## src/rtl/datapath_sequencer_if.sv

```systemverilog
// ============================================================================
// Module      : datapath_sequencer_if
// Description : Command handshake bundle between a requester and the
//               datapath micro-sequencer.
//               Ports (per signal):
//                 cmd_valid  requester -> sequencer  command present
//                 cmd_ready  sequencer -> requester  command can be accepted
//                 cmd_op     2b   00 ALU_RR, 01 ALU_RI, 10 LOAD, 11 STORE
//                 cmd_fs     5b   ALU function select
//                 cmd_c0     1b   ALU carry-in
//                 cmd_da     5b   destination register
//                 cmd_sa     5b   source A / base register
//                 cmd_sb     5b   source B / store-data register
//                 cmd_imm    64b  immediate / address offset
//               Modports: master (requester), slave (sequencer).
// Revision    : 1.0 - initial release
// ============================================================================
`default_nettype none

interface datapath_sequencer_if;
  logic        cmd_valid;
  logic        cmd_ready;
  logic [1:0]  cmd_op;
  logic [4:0]  cmd_fs;
  logic        cmd_c0;
  logic [4:0]  cmd_da;
  logic [4:0]  cmd_sa;
  logic [4:0]  cmd_sb;
  logic [63:0] cmd_imm;

  modport master (
    output cmd_valid, cmd_op, cmd_fs, cmd_c0, cmd_da, cmd_sa, cmd_sb, cmd_imm,
    input  cmd_ready
  );

  modport slave (
    input  cmd_valid, cmd_op, cmd_fs, cmd_c0, cmd_da, cmd_sa, cmd_sb, cmd_imm,
    output cmd_ready
  );
endinterface

`default_nettype wire

```

## src/rtl/datapath_sequencer.sv

```systemverilog
// ============================================================================
// Module      : datapath_sequencer
// Description : Micro-sequencer in front of the LEGv8 datapath-with-memory.
//               Accepts one register-level command per handshake and expands
//               it into 32-bit control words plus a 64-bit constant, one word
//               per clock. Memory ops run as an address cycle (into TEMP_REG)
//               followed by a memory cycle held for MEM_WAIT extra cycles.
//               Ports:
//                 clock        in   system clock, rising edge
//                 reset        in   asynchronous active-low reset
//                 cmd          slave modport of datapath_sequencer_if
//                 status_in    in   4b datapath status flags
//                 control_word out  32b datapath control word
//                 constant     out  64b datapath constant
//                 status_out   out  4b flags latched from last ALU op
//                 busy         out  command in progress
//                 done         out  pulse in final cycle of a command
//                 op_count     out  16b wrapping done counter   (optional)
//                 mem_cycles   out  16b saturating MEM counter  (optional)
//               Optional feature macro: DATAPATH_SEQ_OPCOUNT_EN
// Revision    : 1.0 - initial release
// ============================================================================
`default_nettype none

module datapath_sequencer #(
  parameter logic [4:0] TEMP_REG = 5'd7,
  parameter int         MEM_WAIT = 2,
  parameter logic [4:0] FS_ADD   = 5'b01000
) (
  input  wire logic              clock,
  input  wire logic              reset,
  datapath_sequencer_if.slave    cmd,
  input  wire logic [3:0]        status_in,
  output logic      [31:0]       control_word,
  output logic      [63:0]       constant,
  output logic      [3:0]        status_out,
  output logic                   busy,
  output logic                   done
`ifdef DATAPATH_SEQ_OPCOUNT_EN
  ,
  output logic      [15:0]       op_count,
  output logic      [15:0]       mem_cycles
`endif
);

  localparam logic [1:0] C_OP_ALU_RI = 2'b01;
  localparam logic [1:0] C_OP_STORE  = 2'b11;
  localparam logic [3:0] C_MEM_LAST  = 4'(MEM_WAIT);

  typedef enum logic [1:0] {
    S_IDLE = 2'd0,
    S_EXEC = 2'd1,
    S_ADDR = 2'd2,
    S_MEM  = 2'd3
  } state_t;

  state_t      state_q,  state_d;
  logic [1:0]  op_q,     op_d;
  logic [4:0]  fs_q,     fs_d;
  logic        c0_q,     c0_d;
  logic [4:0]  da_q,     da_d;
  logic [4:0]  sa_q,     sa_d;
  logic [4:0]  sb_q,     sb_d;
  logic [63:0] imm_q,    imm_d;
  logic [3:0]  cnt_q,    cnt_d;
  logic [3:0]  status_q, status_d;

  // Control word fields assembled from the current state.
  logic [4:0] w_da, w_sa, w_sb, w_fs, w_aux;
  logic       w_reg_write, w_b_sel, w_c0, w_addr_load, w_alu_bus_en;
  logic       w_mem_write, w_mem_en;
  logic       w_mem_last;

  assign w_mem_last = (cnt_q == C_MEM_LAST);

  // --------------------------------------------------------------------------
  // Next-state logic
  // --------------------------------------------------------------------------
  always_comb begin
    state_d  = state_q;
    op_d     = op_q;
    fs_d     = fs_q;
    c0_d     = c0_q;
    da_d     = da_q;
    sa_d     = sa_q;
    sb_d     = sb_q;
    imm_d    = imm_q;
    cnt_d    = cnt_q;
    status_d = status_q;
    case (state_q)
      S_IDLE: begin
        if (cmd.cmd_valid) begin
          op_d    = cmd.cmd_op;
          fs_d    = cmd.cmd_fs;
          c0_d    = cmd.cmd_c0;
          da_d    = cmd.cmd_da;
          sa_d    = cmd.cmd_sa;
          sb_d    = cmd.cmd_sb;
          imm_d   = cmd.cmd_imm;
          // op[1] separates memory ops from ALU ops
          state_d = cmd.cmd_op[1] ? S_ADDR : S_EXEC;
        end
      end
      S_EXEC: begin
        status_d = status_in;
        state_d  = S_IDLE;
      end
      S_ADDR: begin
        cnt_d   = 4'd0;
        state_d = S_MEM;
      end
      S_MEM: begin
        if (w_mem_last) begin
          state_d = S_IDLE;
        end else begin
          cnt_d = cnt_q + 4'd1;
        end
      end
      default: state_d = S_IDLE;
    endcase
  end

  always_ff @(posedge clock or negedge reset) begin
    if (!reset) begin
      state_q  <= S_IDLE;
      op_q     <= 2'd0;
      fs_q     <= 5'd0;
      c0_q     <= 1'b0;
      da_q     <= 5'd0;
      sa_q     <= 5'd0;
      sb_q     <= 5'd0;
      imm_q    <= 64'd0;
      cnt_q    <= 4'd0;
      status_q <= 4'd0;
    end else begin
      state_q  <= state_d;
      op_q     <= op_d;
      fs_q     <= fs_d;
      c0_q     <= c0_d;
      da_q     <= da_d;
      sa_q     <= sa_d;
      sb_q     <= sb_d;
      imm_q    <= imm_d;
      cnt_q    <= cnt_d;
      status_q <= status_d;
    end
  end

  // --------------------------------------------------------------------------
  // Output decode: outputs depend only on registered state so an async reset
  // drops the word to NOP immediately.
  // --------------------------------------------------------------------------
  always_comb begin
    w_da         = 5'd0;
    w_sa         = 5'd0;
    w_sb         = 5'd0;
    w_fs         = 5'd0;
    w_aux        = 5'd0;
    w_reg_write  = 1'b0;
    w_b_sel      = 1'b0;
    w_c0         = 1'b0;
    w_addr_load  = 1'b0;
    w_alu_bus_en = 1'b0;
    w_mem_write  = 1'b0;
    w_mem_en     = 1'b0;
    constant     = 64'd0;
    done         = 1'b0;
    case (state_q)
      S_EXEC: begin
        w_da         = da_q;
        w_sa         = sa_q;
        w_sb         = sb_q;
        w_fs         = fs_q;
        w_c0         = c0_q;
        w_reg_write  = 1'b1;
        w_alu_bus_en = 1'b1;
        if (op_q == C_OP_ALU_RI) begin
          w_b_sel  = 1'b1;
          constant = imm_q;
        end
        done = 1'b1;
      end
      S_ADDR: begin
        w_da         = TEMP_REG;
        w_sa         = sa_q;
        w_fs         = FS_ADD;
        w_reg_write  = 1'b1;
        w_b_sel      = 1'b1;
        w_alu_bus_en = 1'b1;
        constant     = imm_q;
      end
      S_MEM: begin
        w_sa        = TEMP_REG;
        w_aux       = TEMP_REG;
        w_mem_en    = 1'b1;
        w_addr_load = 1'b1;
        if (op_q == C_OP_STORE) begin
          w_sb        = sb_q;
          w_mem_write = 1'b1;
        end else begin
          // load data is only valid once the wait states have elapsed
          w_da        = da_q;
          w_reg_write = w_mem_last;
        end
        done = w_mem_last;
      end
      default: ;
    endcase
  end

  assign control_word = {w_aux, w_mem_en, w_mem_write, w_alu_bus_en, w_addr_load,
                         w_c0, w_fs, w_b_sel, w_reg_write, w_sb, w_sa, w_da};
  assign status_out    = status_q;
  assign busy          = (state_q != S_IDLE);
  assign cmd.cmd_ready = (state_q == S_IDLE);

`ifdef DATAPATH_SEQ_OPCOUNT_EN
  logic [15:0] op_count_q,   op_count_d;
  logic [15:0] mem_cycles_q, mem_cycles_d;

  always_comb begin
    op_count_d   = op_count_q;
    mem_cycles_d = mem_cycles_q;
    if (done) begin
      op_count_d = op_count_q + 16'd1;
    end
    if ((state_q == S_MEM) && (mem_cycles_q != 16'hFFFF)) begin
      mem_cycles_d = mem_cycles_q + 16'd1;
    end
  end

  always_ff @(posedge clock or negedge reset) begin
    if (!reset) begin
      op_count_q   <= 16'd0;
      mem_cycles_q <= 16'd0;
    end else begin
      op_count_q   <= op_count_d;
      mem_cycles_q <= mem_cycles_d;
    end
  end

  assign op_count   = op_count_q;
  assign mem_cycles = mem_cycles_q;
`endif

endmodule

`default_nettype wire

```

## src/flat_wrapper.sv

```systemverilog
// flat-port wrapper written by rule: the top's interface ports become plain ports
module datapath_sequencer_flat 
#(
  parameter logic [4:0] TEMP_REG = 5'd7,
  parameter int         MEM_WAIT = 2,
  parameter logic [4:0] FS_ADD   = 5'b01000
)
  (clock, reset, status_in, control_word, constant, status_out, busy, done, cmd_cmd_valid, cmd_cmd_op, cmd_cmd_fs, cmd_cmd_c0, cmd_cmd_da, cmd_cmd_sa, cmd_cmd_sb, cmd_cmd_imm, cmd_cmd_ready);
  datapath_sequencer_if cmd_i ();
  input  wire logic clock;
  input  wire logic reset;
  input  wire logic [3:0] status_in;
  output logic      [31:0] control_word;
  output logic      [63:0] constant;
  output logic      [3:0] status_out;
  output logic busy;
  output logic done;
  input wire logic [$bits(cmd_i.cmd_valid)-1:0] cmd_cmd_valid;
  input wire logic [$bits(cmd_i.cmd_op)-1:0] cmd_cmd_op;
  input wire logic [$bits(cmd_i.cmd_fs)-1:0] cmd_cmd_fs;
  input wire logic [$bits(cmd_i.cmd_c0)-1:0] cmd_cmd_c0;
  input wire logic [$bits(cmd_i.cmd_da)-1:0] cmd_cmd_da;
  input wire logic [$bits(cmd_i.cmd_sa)-1:0] cmd_cmd_sa;
  input wire logic [$bits(cmd_i.cmd_sb)-1:0] cmd_cmd_sb;
  input wire logic [$bits(cmd_i.cmd_imm)-1:0] cmd_cmd_imm;
  output wire logic [$bits(cmd_i.cmd_ready)-1:0] cmd_cmd_ready;
  assign cmd_i.cmd_valid = cmd_cmd_valid;
  assign cmd_i.cmd_op = cmd_cmd_op;
  assign cmd_i.cmd_fs = cmd_cmd_fs;
  assign cmd_i.cmd_c0 = cmd_cmd_c0;
  assign cmd_i.cmd_da = cmd_cmd_da;
  assign cmd_i.cmd_sa = cmd_cmd_sa;
  assign cmd_i.cmd_sb = cmd_cmd_sb;
  assign cmd_i.cmd_imm = cmd_cmd_imm;
  assign cmd_cmd_ready = cmd_i.cmd_ready;
  datapath_sequencer #(.TEMP_REG(TEMP_REG), .MEM_WAIT(MEM_WAIT), .FS_ADD(FS_ADD)) u_core (.clock(clock), .reset(reset), .cmd(cmd_i), .status_in(status_in), .control_word(control_word), .constant(constant), .status_out(status_out), .busy(busy), .done(done));
endmodule
```

## config.mk

```make
export PLATFORM = ihp-sg13g2
export DESIGN_NAME = datapath_sequencer_flat
export DESIGN_NICKNAME = d
export VERILOG_FILES = /design/src/rtl/datapath_sequencer_if.sv /design/src/rtl/datapath_sequencer.sv /design/src/flat_wrapper.sv
export SDC_FILE = /design/constraint.sdc
export NUM_CORES = 1
export LEC_CHECK = 0
export BUFFER_PORTS_ARGS = -buffer_cell sg13g2_buf_2
export CAP_MARGIN = 20
export CORE_MARGIN = 35
export CORE_UTILIZATION = 40
export DETAILED_ROUTE_END_ITERATION = 12
export HOLD_SLACK_MARGIN = 0.15
export PLACE_DENSITY_LB_ADDON = 0.2
export SLEW_MARGIN = 5
export SYNTH_ARGS = -nofsm -noshare
export SYNTH_HDL_FRONTEND = slang
export SYNTH_SLANG_ARGS = --single-unit
```

## constraint.sdc

```tcl
create_clock -name clock -period 1.4 [get_ports clock]
set_clock_uncertainty 0.1 [all_clocks]
set_input_delay 0 -clock clock [delete_from_list [all_inputs] [get_ports clock]]
set_output_delay 0 -clock clock [all_outputs]
set_load 0.1 [all_outputs]
```

==> impl_metrics.csv, run 1 <==
group,metric,value,unit
sta,max_freq,736,MHz
clocking,cts.sinks,97,
logic_synthesis,avgSynthCellArea,22.4,um^2
global_routing,grt-ovfl-total,0,
worst_hold_path,min_to,"u_core.sa_q[3]",
clocking,clockBufferDepth,2,
floorplanning,initial_utilization,0.419,
pwr,leakagePower,0.489,uW
sta,rsz0062_at_grt,"yes",
sta,hold_ws,0.164,ns
run,drv_cap,0,
place,place_ws,0.122,ns
place,gp_congestion,0.581,
logic_synthesis,synthCells,360,
global_routing,grt_pass1_vias,4162,
critical_path,r2r_setup_slack,0.07,ns
clocking,cts-root-buf,"buf_8",
floorplanning,die_w,212,um
global_routing,antenna_found_initial,0,
global_routing,grt_max_degree,17,
outcome,status,"finished with violations",
logic_synthesis,synth_warnings,1,
layout,syn2layout_area_growth,91.0,%
floorplanning,n_tap_cell,0,
critical_path,cp-end-kind,"output pin",
detailed_routing,vias,3998,
sta,fin_setup_tns,0,ns
sta,drv_fanout,1,
detailed_routing,wl,26700,um
detailed_routing,routed_via_density,5.51,
sta,slew_violations,0,
pwr,ir_drop,16700,uV
clocking,cts_buffers,17,
sta,setup_violations,0,
logic_synthesis,synth_top_area_cell,"dfrbpq_1",
pwr,power_density,1390,mW/mm^2
outcome,violations,"fanout limit",
critical_path,reg2reg_depth,5,
critical_path,path_class,"register to output pin",
critical_path,startpoint_type,"register",
global_routing,grt.total_usage,0.0728,
sta,setup_ws,0.0413,ns
floorplanning,pin_count,197,
logic_synthesis,synth_cell_types,23,
logic_synthesis,yosysSeqAreaShare,0.589,
global_routing,grt_first_pass_wirelength,35500,um
logic_synthesis,ys_ff_latch,97,
logic_synthesis,synth_top_area_frac,0.589,
clocking,cts_tree,"built",
place,dp_hpwl,19000,um
critical_path,worstReg2RegStart,"u_core.state_q[1]",
layout,antenna_cells,0,
clocking,htree_levels,4,
floorplanning,dieArea,0.0450,mm^2
logic_synthesis,synth_area,0.00807,mm^2
place,io_buffers,194,
detailed_routing,wl_per_cell,36.9,um
layout,nets,806,
detailed_routing,dr.pass1.iters,4,
critical_path,worstReg2RegEnd,"u_core.state_q[1]",
sta,tightest_slew,0.249,ns
clocking,clkTransAtPathRegs,0.03,ns
sta,fin_crit,1.36,ns
worst_hold_path,hp-class,"input port to register",
sta,slew_headroom,0.901,
sta,final_hold_viol_count,0,
detailed_routing,drc,0,
detailed_routing,dr.first_iter.drc_count,271,
floorplanning,core-area,0.0193,mm^2
layout,drive_gt1_frac,0.418,
detailed_routing,ant_nets,0,
layout,regArea,0.00475,mm^2
layout,multi_input_area,0.00298,mm^2
critical_path,cp_max_fo,8,
sta,min_period_over_period,0.971,
floorplanning,rows,36,
worst_hold_path,min_from,"cmd_cmd_sa[3]",
floorplanning,die-height,212,um
clocking,insertion_delay,0.29,ns
critical_path,critPathArrivalTime,1.26,ns
critical_path,required,1.30,ns
layout,nFillCells,587,
logic_synthesis,synthTopCellsByArea,"dfrbpq_1 (59%), mux2_1 (21%), and2_1 (8.7%), buf_8 (2.6%), a21oi_1 (1.5%)",
logic_synthesis,ys.flop_type,"dfrbpq_1",
worst_hold_path,hold-path-cell-count,3,
==> critical path: stages, from the launching register on <==
cell	delay [ns]
dfrbpq_1	0.20
nand2b_1	0.11
o21ai_1	0.11
buf_2	0.14
buf_8	0.11
buf_16	0.08
and2_2	0.13
buf_16	0.10
==> kinds of logic (layout without fill, tap and decap cells) <==
family	after synthesis	count (layout)	share of synthesized area
and+or+nand+nor	106	106	0.119
buffers and inverters	41	405	0.0562
DFF	97	97	0.589
AOI/OAI and AO/OA	22	22	0.0263
other	1	2	0.000899
muxes	93	93	0.209
==> report_power, final <==
part,internal [uW],switching [uW]
combinational,5710,6980
sequential,5640,522
clock,1740,878
total,13100,8380
==> cell usage in the layout, fill, tap and decap left out, types with 3 or more instances in the layout <==
master	Yosys	final
dlygate4sd3_1	0	122
and2_1	77	14
dfrbpq_1	97	96
and2_2	0	63
inv_1	9	22
nor2_1	6	5
and3_1	3	3
a22oi_1	3	3
a21oi_1	13	12
mux2_1	93	93
nand2_1	7	6
buf_2	6	134
buf_1	15	26
buf_16	0	85
o21ai_1	4	4
buf_4	2	6
buf_8	9	8
nand2b_1	5	5
==> flip-flops by register name, summed over array words and instances (netlist names) <==
signal             flops
u_core.sb_q            5
u_core.c0_q            1
u_core.sa_q            5
u_core.cnt_q           4
u_core.imm_q          64
u_core.fs_q            5
u_core.state_q         2
u_core.da_q            5
u_core.op_q            2
u_core.status_out      4
==> worst max path at each step <==
stage	start	slack (ns)	endpoint
floorplan	u_core.state_q[1]	0.05	u_core.imm_q[10]
finish	u_core.state_q[1]	0.04	constant[27]
detailed placement	u_core.state_q[0]	0.12	constant[24]
global route	u_core.state_q[1]	-0.07	constant[4]
CTS	u_core.state_q[1]	0.0008	constant[62]
global placement	u_core.state_q[0]	0.16	constant[58]
==> synth_stat cells, types with 2 or more instances <==
cell / number
dfrbpq_1: 97
mux2_1: 93
and2_1: 77
buf_1: 15
a21oi_1: 13
buf_8: 9
inv_1: 9
nand2_1: 7
buf_2: 6
nor2_1: 6
nand2b_1: 5
o21ai_1: 4
a22oi_1: 3
and3_1: 3
a21o_1: 2
buf_4: 2
nand3_1: 2
nor2b_1: 2
==> metal layers <==
layer   GRT usage  vias to the layer above  routed length [um]
Metal1          -                     1991                   -
Metal2      0.180                     1914               14700
Metal3      0.118                       93               11500
Metal4          0                        0                 607
Metal5          0                        -                   0
==> stage by stage <==
stage,utilization,instances,power (uW),cell area [um^2]
detailed placement,0.632,568,17900,12200
CTS,0.766,702,20900,14800
floorplan,-,361,13100,8080
global route,0.800,725,22100,15400
global placement,0.632,568,17800,12200
finish,0.800,725,21500,15400
==> layout make-up <==
cell class,count,share of cell area
inverters,9,0.00341
multi-input cells,221,0.194
tie cells,2,0.000942
clock inverters,15,0.00530
flip-flops and latches,97,0.308
repair buffers,364,0.440
clock buffers,17,0.0486
==> timing repair <==
item	CTS	global route
setup endpoints to repair	77	84
hold buffers	100	22
pin swaps	1	10
resized for setup	45	60
gates cloned	0	0
hold endpoints to repair	116	22
setup buffers	2	2
Power figures use the tool's default switching activity.
==> run 2: changes to the inputs <==
--- a/config.mk
+++ b/config.mk
@@ -8,5 +8,5 @@
 export BUFFER_PORTS_ARGS = -buffer_cell sg13g2_buf_2
 export CAP_MARGIN = 20
-export CORE_MARGIN = 35
+export CORE_MARGIN = 30
 export CORE_UTILIZATION = 40
 export DETAILED_ROUTE_END_ITERATION = 12
--- a/constraint.sdc
+++ b/constraint.sdc
@@ -3,3 +3,3 @@
 set_input_delay 0 -clock clock [delete_from_list [all_inputs] [get_ports clock]]
 set_output_delay 0 -clock clock [all_outputs]
-set_load 0.1 [all_outputs]
+set_load 0.05 [all_outputs]
==> run 2 against run 1 <==
The flow still finishes with violations (fanout limit). Critical path type unchanged. Combinational power down 38%. Hold slack improved by 0.00080 ns. Die area decreased by 9.2%. Largest power group unchanged. Largest cell class unchanged.
==> impl_metrics.csv, run 2 (same netlist as run 1, synthesis figures left out) <==
group,metric,value,unit
floorplanning,initial_utilization,0.407,
global_routing,antenna_found_initial,0,
layout,mostFrequentLayoutCell,"buf_2",
sta,slew_headroom,0.903,
critical_path,endpoint,"constant[8]",
critical_path,critPathArrivalTime,1.25,ns
clocking,htree_levels,4,
sta,slew_violations,0,
critical_path,startpoint,"u_core.state_q[1]",
floorplanning,dieArea,0.0408,mm^2
worst_hold_path,hp-class,"input port to register",
detailed_routing,dr.pass1.iters,4,
clocking,clkTransAtPathRegs,0.03,ns
layout,drive_gt1_frac,0.338,
floorplanning,n_tap_cell,0,
global_routing,grt.total_usage,0.0740,
critical_path,path_class,"register to output pin",
layout,final_area,0.0137,mm^2
layout,final_cell_mix,"buf_2 (148), dlygate4sd3_1 (124), mux2_1 (93), dfrbpq_1 (93), and2_1 (69)",
detailed_routing,ant_nets,0,
critical_path,reg2reg_depth,6,
place,place_ws,0.102,ns
place,gp_congestion,0.587,
layout,antenna_cells,0,
pwr,leakagePower,0.558,uW
floorplanning,rows,37,
clocking,cts-root-buf,"buf_8",
sta,rsz0062_at_grt,"yes",
pwr,power_density,1210,mW/mm^2
layout,largest_register_ffs,64,
floorplanning,die_w,202,um
sta,tightest_slew,0.244,ns
pwr,ir_drop,20100,uV
sta,min_period_over_period,0.962,
detailed_routing,wl_per_cell,32.7,um
place,io_buffers,194,
global_routing,grt_max_degree,17,
sta,max_freq,742,MHz
sta,final_hold_viol_count,0,
detailed_routing,vias,3922,
place,dp_hpwl,16700,um
critical_path,r2r_setup_slack,0.05,ns
sta,drv_fanout,1,
detailed_routing,drc,0,
clocking,cts_tree,"built",
sta,hold_ws,0.165,ns
sta,setup_violations,0,
detailed_routing,wl,24400,um
layout,regMostFlops,"u_core.imm_q",
global_routing,grt_pass1_vias,4199,
outcome,status,"finished with violations",
run,drv_cap,0,
critical_path,worstReg2RegEnd,"u_core.imm_q[54]",
floorplanning,pin_count,197,
detailed_routing,dr.first_iter.drc_count,178,
critical_path,cp-end-kind,"output pin",
global_routing,grt-ovfl-total,0,
place,placed_area,0.00989,mm^2
critical_path,cp_max_fo,8,
clocking,insertion_delay,0.29,ns
clocking,cts_buffers,17,
floorplanning,core-area,0.0198,mm^2
critical_path,worstReg2RegStart,"u_core.state_q[1]",
critical_path,startpoint_type,"register",
clocking,clockBufferDepth,2,
floorplanning,die-height,202,um
sta,setup_ws,0.0528,ns
global_routing,grt_first_pass_wirelength,33200,um
clocking,cts.sinks,97,
layout,syn2layout_area_growth,70.0,%
sta,fin_crit,1.35,ns
outcome,violations,"fanout limit",
layout,nets,826,
detailed_routing,routed_via_density,5.26,
critical_path,required,1.30,ns
-- run 2: area by class of cell --
cell class / count / area, um^2
fill: 799 / 6080
clock inverter: 15 / 81.6
tie: 2 / 14.5
clock buffer: 17 / 749
timing repair buffer: 384 / 5180
multi-input combinational: 221 / 2880
sequential: 97 / 4760
inverter: 9 / 50.8
-- run 2: metal layers --
layer | global-route usage | vias to the layer above | wire length, um
Metal5 | 0 | - | 0
Metal4 | 0.000212 | 0 | 295
Metal3 | 0.117 | 52 | 10200
Metal2 | 0.186 | 1838 | 13800
Metal1 | - | 2032 | -
-- run 2: how the worst min path moves through the flow --
stage	from	end	cells past startpoint
after detailed placement	cmd_cmd_imm[20]	u_core.imm_q[20]	2
after CTS	status_in[0]	u_core.status_out[0]	3
after floorplan	reset	u_core.c0_q	0
after global placement	cmd_cmd_valid	u_core.state_q[0]	3
final	cmd_cmd_imm[0]	u_core.imm_q[0]	3
after global routing	cmd_cmd_imm[49]	u_core.imm_q[49]	3
-- run 2: power breakdown --
| part | total (uW) | internal (uW) | switching (uW) |
|---|---|---|---|
| sequential | 6160 | 5650 | 506 |
| combinational | 7850 | 3700 | 4150 |
| clock | 2600 | 1740 | 855 |
-- run 2: what timing repair did --
action / CTS / global route
endpoints found under the hold margin: 111 / 4
setup buffers: 2 / 10
hold buffers: 120 / 4
endpoints found under the setup margin: 80 / 68
gates cloned: 0 / 0
gates resized for setup: 39 / 98
pin swaps: 1 / 8
-- run 2: metrics by stage --
stage | TNS, ns | util | power [uW] | std cells
detailed placement | 0 | 0.500 | 12300 | 577
CTS | -0.0642 | 0.651 | 15500 | 731
finish | 0 | 0.693 | 16600 | 745
global placement | 0 | 0.500 | 12300 | 577
global route | -1.01 | 0.693 | 17300 | 745
floorplan | 0 | - | 10700 | 361
-- run 2: worst max-delay path, stage by stage (launching register included) --
cell and delay (ns):
dfrbpq_2 0.20, nand2b_1 0.10, o21ai_1 0.10, buf_2 0.13
buf_8 0.10, buf_8 0.08, and2_1 0.10, buf_4 0.14
==> run 3: changes to the inputs <==
ABC_AREA = 1   (was not set)
==> run 3 against run 2 <==
The flow still finishes with violations (fanout limit). Sequential power hardly changed. Critical path depth increased by 1. Worst setup slack got worse by 0.0086 ns. Fmax shrank 0.64%. Critical endpoint is now constant[6].
==> impl_metrics.csv, run 3 <==
group,metric,value,unit
floorplanning,die_w,201,um
pwr,power_density,1200,mW/mm^2
pwr,power.total,16200,uW
logic_synthesis,synthTopCellsByArea,"dfrbpq_1 (60%), mux2_1 (19%), and2_1 (7.3%), nor2b_1 (1.8%), buf_8 (1.8%)",
floorplanning,dieArea,0.0405,mm^2
logic_synthesis,synth.most_common_cell,"dfrbpq_1",
detailed_routing,routed_via_density,5.12,
critical_path,cp_max_fo,8,
layout,regMostFlops,"u_core.imm_q",
detailed_routing,ant_nets,0,
place,gp_congestion,0.570,
critical_path,crit_path_top_delay_cell,"dfrbpq_2",
pwr,switching_share,0.343,
global_routing,grt-ovfl-total,0,
pwr,power.clock.fraction,0.160,
logic_synthesis,synth_cell_types,20,
pwr,ir_drop,10800,uV
place,place_ws,0.0521,ns
global_routing,grt_pass1_vias,4182,
critical_path,crit_buf_inv,4,
global_routing,grt_first_pass_wirelength,32300,um
sta,min_period_over_period,0.968,
pwr,pwr-share-seq,0.378,
global_routing,grt.total_usage,0.0743,
clocking,clkTransAtPathRegs,0.03,ns
logic_synthesis,synthCells,370,
logic_synthesis,synthTopCellsByCount,"dfrbpq_1 (97), mux2_1 (84), and2_1 (64), inv_1 (17)",
clocking,cts_buffers,17,
critical_path,cp-end-kind,"output pin",
critical_path,cp_slowest_stage_delay,0.21,ns
place,dp_hpwl,16700,um
outcome,violations,"fanout limit",
critical_path,critPathArrivalTime,1.26,ns
logic_synthesis,ys_ff_latch,97,
sta,setup_ws,0.0442,ns
run,drv_cap,0,
detailed_routing,dr.first_iter.drc_count,191,
pwr,leakagePower,0.550,uW
clocking,insertion_delay,0.29,ns
critical_path,path_class,"register to output pin",
sta,rsz0062_at_grt,"yes",
layout,final_util,0.686,
layout,syn2layout_area_growth,69.2,%
critical_path,cp_cell_sequence,"inv_2 -> nor2_2 -> nand3b_1 -> nand2_2 -> buf_8 -> buf_4 -> and2_1 -> buf_8",
sta,drv_fanout,1,
layout,antenna_cells,0,
clocking,htree_levels,4,
logic_synthesis,synth_top_area_frac,0.595,
global_routing,antenna_found_initial,0,
floorplanning,rows,37,
sta,slew_headroom,0.904,
clocking,clockBufferDepth,2,
sta,tightest_slew,0.240,ns
layout,drive_gt1_frac,0.323,
sta,hold_ws,0.162,ns
global_routing,grt_max_degree,17,
layout,largest_register_ffs,64,
detailed_routing,wl_per_cell,31.0,um
floorplanning,initial_utilization,0.406,
outcome,status,"finished with violations",
detailed_routing,vias,3886,
layout,final_cell_mix,"buf_2 (145), dlygate4sd3_1 (135), dfrbpq_1 (95)",
sta,setup_violations,0,
critical_path,startpoint_type,"register",
place,post-place-cells,587,
clocking,cts-root-buf,"buf_8",
critical_path,crit_top_cell,"buf_8",
layout,instances_no_fill,759,
pwr,p_sw,5560,uW
floorplanning,pin_count,197,
pwr,intPower,10600,uW
logic_synthesis,avgSynthCellArea,21.6,um^2
worst_hold_path,hp-class,"input port to register",
clocking,cts_tree,"built",
detailed_routing,dr.pass1.iters,4,
sta,max_freq,738,MHz
logic_synthesis,synth_area,0.00798,mm^2
floorplanning,die-height,201,um
sta,fin_crit,1.36,ns
sta,final_hold_viol_count,0,
logic_synthesis,yosysSeqAreaShare,0.595,
place,io_buffers,194,
floorplanning,n_tap_cell,0,
pwr,combPwrFrac,0.462,
layout,mostFrequentLayoutCell,"buf_2",
floorplanning,core-area,0.0197,mm^2
logic_synthesis,ys.flop_type,"dfrbpq_1",
sta,slew_violations,0,
layout,nets,840,
logic_synthesis,synth_top_area_cell,"dfrbpq_1",
detailed_routing,drc,0,
clocking,cts.sinks,97,
critical_path,required,1.30,ns
detailed_routing,wl,23500,um
logic_synthesis,synth_warnings,1,
critical_path,cp_top_family,"simple AND/OR/NAND/NOR gates",
## run 3: changes by cell type after synthesis, moves of 5 or more
cell / change
nand2b_1: -5
mux2_1: -9
nor2_1: +7
nand3_1: +5
inv_1: +8
nand2_1: +9
nor2b_1: +14
and2_1: -13
## run 3: stage by stage
stage | area [um^2] | TNS, ns
floorplan | 7990 | 0
finish | 13500 | 0
detailed placement | 9820 | 0
global placement | 9820 | 0
global route | 13500 | -0.616
CTS | 13100 | 0
## run 3: path summary, 6_finish.rpt
kind | from | end | slack, ns | cells after the start
min reg2reg | u_core.da_q[2] | u_core.da_q[2] | 0.19 | 2
max | u_core.state_q[0] | constant[6] | 0.04 | 8
min in group asynchronous | reset | u_core.imm_q[52] | 0.26 | 3
max in group asynchronous | reset | u_core.imm_q[35] | 0.48 | 5
max reg2reg | u_core.state_q[1] | u_core.imm_q[31] | 0.11 | 6
min | cmd_cmd_imm[30] | u_core.imm_q[30] | 0.16 | 3
## run 3: area by class of cell
cell class              count  area [um^2]
flip-flops and latches     97         4760
multi-input cells         224         2770
fillers                   821         6170
tie cells                   2         14.5
repair buffers            385         5020
clock buffers              17          749
clock inverters            15         81.6
inverters                  19          112
## run 3: power by group through the flow
stage	combinational (uW)	sequential, uW	clock (uW)
floorplan	4660	6070	0
global placement	6250	6130	0
detailed placement	6310	6130	0
CTS	7010	6120	2640
global route	7890	6240	2730
finish	7480	6130	2590
## run 3: cells by family after synthesis
logic type	after synthesis	synth area share
multiplexers	84	0.191
AND/OR/NAND/NOR	120	0.131
flip-flops	97	0.595
buffers and inverters	48	0.0584
other	1	0.000910
AO/OA/AOI/OAI	20	0.0232
## run 3: what timing repair did
action	4_1_cts	5_1_grt
endpoints found under the setup margin	67	71
gates resized for setup	74	35
hold buffers	125	10
pin swaps	1	1
setup buffers	1	4
cloned	0	0
hold endpoints to repair	128	56
## run 3: metal layers
metal | global-route usage | routed length (um)
Metal5 | 0 | 0
Metal4 | 0 | 409
Metal3 | 0.104 | 8820
Metal2 | 0.204 | 14300
## run 3: worst register-to-register path, delay by kind of cell, from the launching register on
| kind | cells | stage delay, ns |
|---|---|---|
| buffers and inverters | 3 | 0.48 |
| AND/OR/NAND/NOR | 2 | 0.22 |
| flip-flops | 1 | 0.20 |
| multiplexers | 1 | 0.18 |
